$ cat src/rtl/spimaster_tx.sv
// SPI master, mode CKP=0/CKE=0: shifts a word out MSB-first on sdo and
// captures sdi into a receive word, framing each transfer with ss.
module spimaster_tx #(
  parameter int DATA_WIDTH = 8,
  parameter int CLK_DIV    = 4
) (
  input  logic                  clk,
  input  logic                  rst_n,
  input  logic [DATA_WIDTH-1:0] data_i,
  input  logic                  start,
  output logic                  busy,
  output logic                  done,
  output logic [DATA_WIDTH-1:0] data_o,
  output logic                  sck,
  output logic                  sdo,
  input  logic                  sdi,
  output logic                  ss,
  output logic [2:0]            state_o
);

  localparam int DIV_W = $clog2(CLK_DIV + 1);
  localparam int BIT_W = $clog2(DATA_WIDTH + 1);
  localparam logic [DIV_W-1:0] DIV_LAST = DIV_W'(CLK_DIV - 1);
  localparam logic [BIT_W-1:0] BIT_LAST = BIT_W'(DATA_WIDTH);

  localparam logic [2:0] S_IDLE     = 3'd0;
  localparam logic [2:0] S_SETUP    = 3'd1;
  localparam logic [2:0] S_SHIFT_HI = 3'd2;
  localparam logic [2:0] S_SHIFT_LO = 3'd3;
  localparam logic [2:0] S_HOLD     = 3'd4;
  localparam logic [2:0] S_GAP      = 3'd5;

  logic [2:0]            state_q, state_d;
  logic [DIV_W-1:0]      div_q, div_d;
  logic [BIT_W-1:0]      bit_q, bit_d;
  logic [DATA_WIDTH-1:0] tx_q, tx_d;
  logic [DATA_WIDTH-1:0] rx_q, rx_d;
  logic [DATA_WIDTH-1:0] data_q, data_d;
  logic                  ss_q, ss_d;
  logic                  sck_q, sck_d;
  logic                  sdo_q, sdo_d;
  logic                  busy_q, busy_d;
  logic                  done_q, done_d;
  logic                  wrap;

  assign wrap = (div_q == DIV_LAST);

  // Handshake: start is sampled only while busy=0; the accepting edge
  // captures data_i and raises busy. start while busy=1 is dropped.
  always_comb begin
    state_d = state_q;
    div_d   = div_q;
    bit_d   = bit_q;
    tx_d    = tx_q;
    rx_d    = rx_q;
    data_d  = data_q;
    ss_d    = ss_q;
    sck_d   = sck_q;
    sdo_d   = sdo_q;
    busy_d  = busy_q;
    done_d  = 1'b0;

    if (state_q != S_IDLE) begin
      div_d = wrap ? '0 : div_q + DIV_W'(1);
    end

    case (state_q)
      S_IDLE: begin
        div_d = '0;
        if (start) begin
          tx_d    = data_i;
          rx_d    = '0;
          bit_d   = '0;
          ss_d    = 1'b0;
          busy_d  = 1'b1;
          sdo_d   = data_i[DATA_WIDTH-1];
          state_d = S_SETUP;
        end
      end
      S_SETUP: begin
        if (wrap) begin
          state_d = S_SHIFT_HI;
          sck_d   = 1'b1;
          sdo_d   = tx_q[DATA_WIDTH-1];
          tx_d    = {tx_q[DATA_WIDTH-2:0], 1'b0};
          bit_d   = bit_q + BIT_W'(1);
        end
      end
      S_SHIFT_HI: begin
        // The slave drove sdi on the sck rise, so it is stable here.
        if (wrap) begin
          state_d = S_SHIFT_LO;
          sck_d   = 1'b0;
          rx_d    = {rx_q[DATA_WIDTH-2:0], sdi};
        end
      end
      S_SHIFT_LO: begin
        if (wrap) begin
          if (bit_q == BIT_LAST) begin
            state_d = S_HOLD;
          end else begin
            state_d = S_SHIFT_HI;
            sck_d   = 1'b1;
            sdo_d   = tx_q[DATA_WIDTH-1];
            tx_d    = {tx_q[DATA_WIDTH-2:0], 1'b0};
            bit_d   = bit_q + BIT_W'(1);
          end
        end
      end
      S_HOLD: begin
        if (wrap) begin
          state_d = S_GAP;
          ss_d    = 1'b1;
          done_d  = 1'b1;
          data_d  = rx_q;
          sdo_d   = 1'b0;
        end
      end
      S_GAP: begin
        if (wrap) begin
          state_d = S_IDLE;
          busy_d  = 1'b0;
          bit_d   = '0;
        end
      end
      default: begin
        state_d = S_IDLE;
      end
    endcase
  end

  always_ff @(posedge clk or negedge rst_n) begin
    if (!rst_n) begin
      state_q <= S_IDLE;
      div_q   <= '0;
      bit_q   <= '0;
      tx_q    <= '0;
      rx_q    <= '0;
      data_q  <= '0;
      ss_q    <= 1'b1;
      sck_q   <= 1'b0;
      sdo_q   <= 1'b0;
      busy_q  <= 1'b0;
      done_q  <= 1'b0;
    end else begin
      state_q <= state_d;
      div_q   <= div_d;
      bit_q   <= bit_d;
      tx_q    <= tx_d;
      rx_q    <= rx_d;
      data_q  <= data_d;
      ss_q    <= ss_d;
      sck_q   <= sck_d;
      sdo_q   <= sdo_d;
      busy_q  <= busy_d;
      done_q  <= done_d;
    end
  end

  assign busy    = busy_q;
  assign done    = done_q;
  assign data_o  = data_q;
  assign sck     = sck_q;
  assign sdo     = sdo_q;
  assign ss      = ss_q;
  assign state_o = state_q;

endmodule

$ cat config.mk
export PLATFORM = ihp-sg13g2
export DESIGN_NAME = spimaster_tx
export DESIGN_NICKNAME = d
export VERILOG_FILES = /design/src/rtl/spimaster_tx.sv
export SDC_FILE = /design/constraint.sdc
export NUM_CORES = 1
export LEC_CHECK = 0
export BUFFER_PORTS_ARGS = -buffer_cell sg13g2_buf_2
export CAP_MARGIN = 40
export CORE_MARGIN = 30
export CORE_UTILIZATION = 58
export CTS_BUF_LIST = sg13g2_buf_4
export DETAILED_ROUTE_END_ITERATION = 6
export PLACE_DENSITY = 0.83
export SLEW_MARGIN = 10
export SYNTH_ARGS = -nofsm -noshare
export SYNTH_HDL_FRONTEND = slang
export SYNTH_SLANG_ARGS = --single-unit
$ cat constraint.sdc
create_clock -name clk -period 1.55 [get_ports clk]
set_clock_uncertainty 0.05 [all_clocks]
set_input_delay 0.0775 -clock clk [delete_from_list [all_inputs] [get_ports clk]]
set_output_delay 0.0775 -clock clk [all_outputs]
set_load 0.05 [all_outputs]
==> results of run 1 <==
## what timing repair did
item | 4_1_cts | 5_1_grt
hold endpoints to repair | 1 | 0
hold buffers | 1 | 0
setup endpoints to repair | 0 | 0
gates resized for setup | 0 | 0
## through the flow
stage / cell area (um^2) / instances / worst slack (ns) / util / hold slack (ns)
2_1_floorplan: 3410 / 177 / 0.248 / - / 0.123
3_3_place_gp: 3660 / 208 / 0.287 / 0.634 / 0.191
3_5_place_dp: 3660 / 208 / 0.189 / 0.634 / 0.213
4_1_cts: 3810 / 219 / 0.182 / 0.660 / 0.0399
5_1_grt: 3810 / 219 / 0.0648 / 0.660 / 0.0393
6_report: 3810 / 219 / 0.164 / 0.660 / 0.0429
## report_power, final
group	total (mW)	switching, mW	internal (mW)
combinational	0.0403	0.0232	0.0171
clock	0.430	0.215	0.214
sequential	1.34	0.00552	1.34
## cell families after synthesis
logic type	after synthesis
muxes	26
and+or+nand+nor	56
AOI/OAI and AO/OA	29
DFF	39
buffers and inverters	26
xor gates and xnor gates	1
## registers in the layout (all words and copies together), names as in the netlist
| register | count |
|---|---|
| data_o | 8 |
| rx_q | 8 |
| tx_q | 8 |
| ss | 1 |
| bit_q | 4 |
| div_q | 3 |
| state_o | 3 |
| done | 1 |
| sck | 1 |
| busy | 1 |
| sdo | 1 |
## per-layer routing
metal,track usage,share of wire
Metal5,0,0
Metal2,0.121,0.58
Metal3,0.0669,0.41
Metal4,0,0.014
## cells in the final DEF (no fill, tap or decap), drive strengths merged
cell	count
a221oi	4
o21ai	15
nand4	3
a21oi	5
a22oi	1
nor2b	4
or2	1
buf	49
xnor2	1
nor3	6
inv	18
dfrbpq	39
dlygate4sd3	1
nand2b	3
nor4	2
nand3	5
a21o	4
and2	3
nand3b	3
nor2	12
mux2	26
nand2	14
## synthesized netlist by cell type
cell type | count | area share
buf_4 | 3 | 0.013
a21oi_2 | 1 | 0.0043
a22oi_1 | 1 | 0.0032
nand3_1 | 5 | 0.013
xnor2_1 | 1 | 0.0043
a21o_1 | 4 | 0.015
mux2_1 | 26 | 0.14
or2_1 | 1 | 0.0027
nor3_1 | 5 | 0.013
nor4_1 | 1 | 0.0032
dfrbpq_1 | 39 | 0.56
nand2b_1 | 3 | 0.0080
buf_2 | 3 | 0.0080
and2_1 | 3 | 0.0080
nand3b_1 | 3 | 0.011
nand2_1 | 14 | 0.030
o21ai_1 | 15 | 0.040
buf_8 | 1 | 0.0069
nor2b_2 | 2 | 0.0074
inv_1 | 17 | 0.027
nor3_2 | 1 | 0.0048
nand4_1 | 3 | 0.0096
nor2b_1 | 2 | 0.0053
nor4_2 | 1 | 0.0064
a221oi_1 | 4 | 0.017
buf_1 | 2 | 0.0043
nor2_1 | 12 | 0.026
a21oi_1 | 4 | 0.011
## final cells by class
| cell class | count | area (um^2) | area share |
|---|---|---|---|
| sequential | 39 | 1910 | 0.501 |
| multi-input combinational | 112 | 1300 | 0.341 |
| timing repair buffer | 41 | 372 | 0.0976 |
| clock buffer | 9 | 131 | 0.0343 |
| inverter | 17 | 92.5 | 0.0243 |
| clock inverter | 1 | 5.44 | 0.00143 |
## path summary, 6_finish.rpt
check | from | end | slack (ns) | depth (start not counted)
setup reg to reg | div_q[0] | bit_q[1] | 0.16 | 6
setup / recovery | div_q[0] | bit_q[1] | 0.16 | 6
hold / removal | rst_n | sdo | 0.04 | 1
hold reg to reg | div_q[2] | div_q[2] | 0.22 | 2
min in group clk | data_i[0] | tx_q[0] | 0.06 | 3
max in group asynchronous | rst_n | sck | 0.96 | 3
==> results_dict.tcl, run 1 <==
set metrics [dict create \
    hold_violations 0 \
    grt_pass1_vias 1444 \
    grt_pass1_wl_um 9150 \
    setup_viol 0 \
    cts_tree "done" \
    cp_cell_sequence "nand3b_1 > buf_1 > buf_1 > nor3_1 > a221oi_1 > nand3b_1" \
    clk_pin_slew_ns 0.04 \
    status "finished clean" \
    hold_class "in2async" \
    period_minus_slack_ns 1.39 \
    max_freq_mhz 722 \
    root_buffer "buf_4" \
    cp_slowest_stage_delay_ns 0.31 \
    ir_drop_mv 2.42 \
    clk_latency_ns 0.22 \
    grt_max_degree 9 \
    worst-path-buf-inv 2 \
    tightest_slew_ns 0.327 \
    die_height_um 137 \
    leakage_nw 146 \
    rsz0062_at_grt "no" \
    wl_metal4_um 79 \
    required_ns 1.60 \
    antenna_found_initial 0 \
    cts_max_level 3 \
    cts_buffers 9 \
    netlist_area_um2 3410 \
    metal2_length_um 3370 \
    powerDensity_nw_per_um2 476 \
    end_kind "flop" \
    place_congestion 0.481 \
    synth_nets 189 \
    grt_overflow 0 \
    fill_cells 277 \
    via_count 1379 \
    drv_cap 0 \
    dr_wl_metal3_um 2390 \
    detail-route-antenna-nets 0 \
    cp_data_arrival_time_ns 1.44 \
    drc 0 \
    postRouteWirelength_um 5840 \
    synth_cell_types 28 \
    io_pins 28 \
    drtIter0Drc 89 \
    diodes 0 \
    ys_seq_area_frac 0.560 \
    cts_setup_buffers 0 \
    slew_headroom 0.870 \
    drt-wirelength-per-cell_um 26.7 \
    cts_num_sinks 39 \
    synth_compound_area_frac 0.0899 \
    globalRouteTotalUtil 0.0454 \
    path_max_fanout 8 \
    num-nets-final 232 \
    synthCells 177 \
    viasPerCell 6.30 \
    muxShareOfSynthArea 0.138 \
    die_area_um2 18700 \
    drt_pass1_iterations 4 \
    synthSimpleGateAreaFrac 0.148 \
    fin_crit_sh 0.894 \
    setup_tns_ns 0 \
    criticalPathCategory "reg2reg" \
    slowest_stage "nor3_1" \
    avgSynthCellArea_um2 19.3 \
    synth_xor_area_frac 0.00426 \
    drive_gt1_frac 0.192 \
    cpLargestDelayFamily "simple AND/OR/NAND/NOR gates" \
    area_growth_pct 11.7 \
    ys_seq_elements 39 \
    placementRows 20 \
    ys_warn_count 1 \
    taps 0 \
    core-area_um2 5770 \
    power_mw 1.82 \
    start_kind "flop" \
    place_hpwl_um 4580 \
    slew_viol_final 0 \
    drv_fanout 0 \
    initial_core_util 0.591 \
    synth_comb_area_leader "simple AND/OR/NAND/NOR gates" \
    clk_path_buf_depth 2 \
    chipWidth_um 137 \
    io_buffers 27 \
]
(Power assumes the default switching activity.)
==> run 2, diff against run 1 <==
Settings changed: CELL_PAD_IN_SITES_DETAIL_PLACEMENT from default to 0, CELL_PAD_IN_SITES_GLOBAL_PLACEMENT from default to 1, CORE_UTILIZATION 58 to 48, PLACE_DENSITY 0.83 to default, PLACE_DENSITY_LB_ADDON from default to 0.1, SETUP_SLACK_MARGIN from default to 0.3.
==> results_dict.tcl, run 2 (same netlist as run 1, synthesis figures left out) <==
set metrics [dict create \
    status "finished clean" \
    root_buffer "buf_4" \
    ir_drop_mv 6.79 \
    period_minus_slack_ns 1.17 \
    dp_cells 210 \
    place_congestion 0.484 \
    layout_commonest_cell "dfrbpq_1" \
    grt_pass1_wl_um 9420 \
    cts_buffers 9 \
    postRouteWirelength_um 6090 \
    final_cell_count_no_fill 236 \
    cts_num_sinks 39 \
    criticalPathCategory "reg2reg" \
    area_growth_pct 16.4 \
    grt_overflow 0 \
    globalRouteTotalUtil 0.0402 \
    drive_gt1_frac 0.203 \
    grt_pass1_vias 1431 \
    holdPathStages 3 \
    power_mw 1.84 \
    hold_class "in2reg" \
    drt_pass1_iterations 4 \
    drtIter0Drc 64 \
    fin_crit_sh 0.753 \
    dp_slack_ns 0.204 \
    cts_max_level 3 \
    io_buffers 27 \
    worstHoldStart "data_i[0]" \
    design_area_um2 3970 \
    grt_max_degree 9 \
    initial_core_util 0.488 \
    io_pins 28 \
    leakage_nw 211 \
    utilization 0.569 \
    fill_cells 380 \
    core-area_um2 6990 \
    final_cell_mix "37 x dfrbpq_1, 27 x buf_2, 26 x mux2_1, 23 x inv_1, 21 x buf_1" \
    diodes 0 \
    antenna_found_initial 0 \
    placementRows 22 \
    required_ns 1.59 \
    via_count 1419 \
    die_area_um2 20800 \
    clk_path_buf_depth 2 \
    clk_pin_slew_ns 0.05 \
    max_freq_mhz 857 \
    detail-route-antenna-nets 0 \
    powerDensity_nw_per_um2 464 \
    hold_violations 0 \
    timing.rr.start "div_q[0]" \
    num-nets-final 244 \
    taps 0 \
    tightest_slew_ns 0.300 \
    clk_latency_ns 0.22 \
    cts_tree "done" \
    postPlaceCellArea_um2 3660 \
    layout_setup_ws_ns 0.383 \
    whs_endpoint "tx_q[0]" \
    drt-wirelength-per-cell_um 25.8 \
    rsz0062_at_grt "no" \
    slew_headroom 0.880 \
    reg2reg_to "rx_q[7]" \
    slew_viol_final 0 \
    end_kind "flop" \
    die_height_um 144 \
    setup_viol 0 \
    cp_data_arrival_time_ns 1.21 \
    worstRegToRegCells 6 \
    place_hpwl_um 4560 \
    start_kind "flop" \
    setup_tns_ns 0 \
    rrSetupSlack_ns 0.38 \
    chipWidth_um 144 \
    drc 0 \
    drv_cap 0 \
    worst_hold_slack_ns 0.0576 \
    path_max_fanout 8 \
    viasPerCell 6.01 \
    drv_fanout 0 \
]
## run 2: cell types whose count changed in the layout (fill, tap and decap cells not counted), sizes merged
cell	before	now
buf	49	60
dlygate4sd3	1	2
inv	18	23
## run 2: timing repair
| action | 4_1_cts | 5_1_grt |
|---|---|---|
| gates resized for setup | 1 | 1 |
| hold buffers | 1 | 1 |
| endpoints found under the setup margin | 28 | 12 |
| setup buffers | 3 | 6 |
| endpoints found under the hold margin | 1 | 1 |
| pin swaps | 2 | 3 |
## run 2: layout make-up
| type | count | area (um^2) | share of cell area |
|---|---|---|---|
| flip-flops and latches | 39 | 1910 | 0.482 |
| multi-input cells | 112 | 1310 | 0.330 |
| inverters | 17 | 92.5 | 0.0233 |
| clock inverters | 6 | 32.7 | 0.00822 |
| repair buffers | 53 | 492 | 0.124 |
| clock buffers | 9 | 131 | 0.0329 |
## run 2: worst max path at each step
| stage | startpoint | slack [ns] | cells past startpoint | end |
|---|---|---|---|---|
| 2_1_floorplan | state_o[1] | 0.34 | 6 | tx_q[7] |
| 3_3_place_gp | div_q[0] | 0.30 | 5 | tx_q[1] |
| 3_5_place_dp | div_q[0] | 0.20 | 4 | data_o[0] |
| 4_1_cts | state_o[1] | 0.34 | 5 | rx_q[6] |
| 5_1_grt | bit_q[0] | 0.30 | 4 | sdo |
| 6_report | div_q[0] | 0.38 | 6 | rx_q[7] |
## run 2: power breakdown
group	internal [mW]	switching, mW	total, mW
registers	1.34	0.00541	1.34
logic	0.0188	0.0243	0.0432
clock network	0.225	0.232	0.457
## run 2: worst max-delay path, stage by stage (launching register included)
cell	delay [ns]
dfrbpq_1	0.22
nand3b_1	0.10
buf_4	0.11
buf_1	0.08
mux2_1	0.12
nor3_2	0.25
o21ai_1	0.11
## run 2: per-layer routing
| metal | routed length (um) | global-route usage | vias to the layer above |
|---|---|---|---|
| Metal1 | - | - | 749 |
| Metal2 | 3370 | 0.104 | 642 |
| Metal3 | 2580 | 0.0615 | 28 |
| Metal4 | 139 | 0 | 0 |
| Metal5 | 0 | 0 | - |
==> run 3, diff against run 2 <==
Settings changed: CORE_UTILIZATION 48 to 43.
Clock period 1.55 ns to 1 ns, I/O delays scaled along.
==> results_dict.tcl, run 3 (same netlist as run 1, synthesis figures left out) <==
set metrics [dict create \
    dp_slack_ns -0.0290 \
    fin_crit_sh 1.08 \
    max_freq_mhz 924 \
    cp_data_arrival_time_ns 1.14 \
    final_cell_mix "32 x dfrbpq_1, 28 x buf_1, 26 x mux2_1, 22 x buf_4, 21 x inv_1" \
    grtUsagemetal4 0 \
    worst_hold_slack_ns 0.0327 \
    setup_tns_ns -1.03 \
    grt_pass1_vias 1554 \
    period_minus_slack_ns 1.08 \
    grt_pass1_wl_um 9630 \
    start_kind "flop" \
    ir_drop_mv 10.0 \
    fill_cells 385 \
    chipWidth_um 149 \
    taps 0 \
    die_area_um2 22200 \
    use_metal3 0.0655 \
    grt_overflow 0 \
    placementRows 23 \
    layout_setup_ws_ns -0.0819 \
    clk_path_buf_depth 2 \
    powerDensity_nw_per_um2 607 \
    postRouteWirelength_um 6320 \
    area_growth_pct 39.5 \
    path_max_fanout 8 \
    slew_headroom 0.907 \
    tightest_slew_ns 0.234 \
    drive_gt1_frac 0.338 \
    viasPerCell 5.63 \
    layout_commonest_cell "dfrbpq_1" \
    clk_latency_ns 0.23 \
    cts_max_level 3 \
    io_buffers 27 \
    required_ns 1.06 \
    die_height_um 149 \
    via_count 1514 \
    io_pins 28 \
    grt_max_degree 9 \
    drc 0 \
    violations "negative setup slack" \
    hold_violations 0 \
    drt-wirelength-per-cell_um 23.5 \
    power_mw 2.89 \
    end_kind "flop" \
    core-area_um2 7720 \
    use_metal2 0.0953 \
    detail-route-antenna-nets 0 \
    hold_class "in2reg" \
    place_congestion 0.494 \
    slew_viol_final 0 \
    criticalPathCategory "reg2reg" \
    setup_viol 29 \
    antenna_found_initial 0 \
    design_area_um2 4760 \
    root_buffer "buf_4" \
    clk_pin_slew_ns 0.05 \
    grt-busiest-layer "Metal2" \
    drv_fanout 0 \
    initial_core_util 0.442 \
    drt_pass1_iterations 4 \
    cts_buffers 9 \
    status "complete, but fails checks" \
    diodes 0 \
    drtIter0Drc 65 \
    postPlaceCellArea_um2 4040 \
    cts_num_sinks 39 \
    drv_cap 0 \
    cts_tree "done" \
    place_hpwl_um 4730 \
    leakage_nw 225 \
    rsz0062_at_grt "yes" \
    globalRouteTotalUtil 0.0394 \
    num-nets-final 276 \
]
==> run 3: changes by cell type in the layout (fill, tap and decap cells not counted), sizes merged <==
cell	previous run	this run
inv	23	24
buf	60	92
==> run 3: layer usage <==
metal,up-vias,wire (um)
Metal1,812,-
Metal4,0,113
Metal5,-,0
Metal2,678,3370
Metal3,24,2840
==> run 3: final timing paths <==
kind | start | to | slack (ns) | cells after the start
max in group asynchronous | rst_n | div_q[2] | 0.51 | 2
hold / removal | data_i[0] | tx_q[0] | 0.03 | 3
hold reg to reg | rx_q[7] | rx_q[7] | 0.25 | 2
setup reg to reg | state_o[0] | tx_q[6] | -0.08 | 6
min in group asynchronous | rst_n | bit_q[1] | 0.04 | 2
setup / recovery | state_o[0] | tx_q[6] | -0.08 | 6
==> run 3: stage by stage <==
step	utilization	instances
2_1_floorplan	-	177
3_3_place_gp	0.524	238
3_5_place_dp	0.524	238
4_1_cts	0.585	262
5_1_grt	0.616	269
6_report	0.616	269
==> run 3: layout make-up <==
type,count,area (um^2),share of cell area
Timing Repair Buffer,85,1210,0.255
Multi-Input combinational cell,112,1360,0.285
Clock inverter,7,38.1,0.00801
Sequential cell,39,1920,0.404
Inverter,17,98.0,0.0206
Clock buffer,9,131,0.0274
==> run 3: critical path, cell delays in order, from the launching register on <==
cell      delay (ns)
dfrbpq_2        0.21
and2_1          0.11
nand3_1         0.13
buf_1           0.12
a21oi_2         0.09
buf_8           0.10
mux2_1          0.15
==> run 3: power breakdown <==
part	internal (mW)	switching [mW]	total, mW
Sequential	2.08	0.00869	2.09
Clock	0.351	0.372	0.723
Combinational	0.0381	0.0388	0.0769
Total	2.47	0.419	2.89
==> run 3: repair_timing <==
item | CTS | global route
endpoints found under the setup margin | 45 | 54
hold endpoints to repair | 3 | 0
setup buffers | 6 | 7
pin swaps | 11 | 15
gates cloned | 0 | 0
hold buffers | 2 | 0
resized for setup | 30 | 30
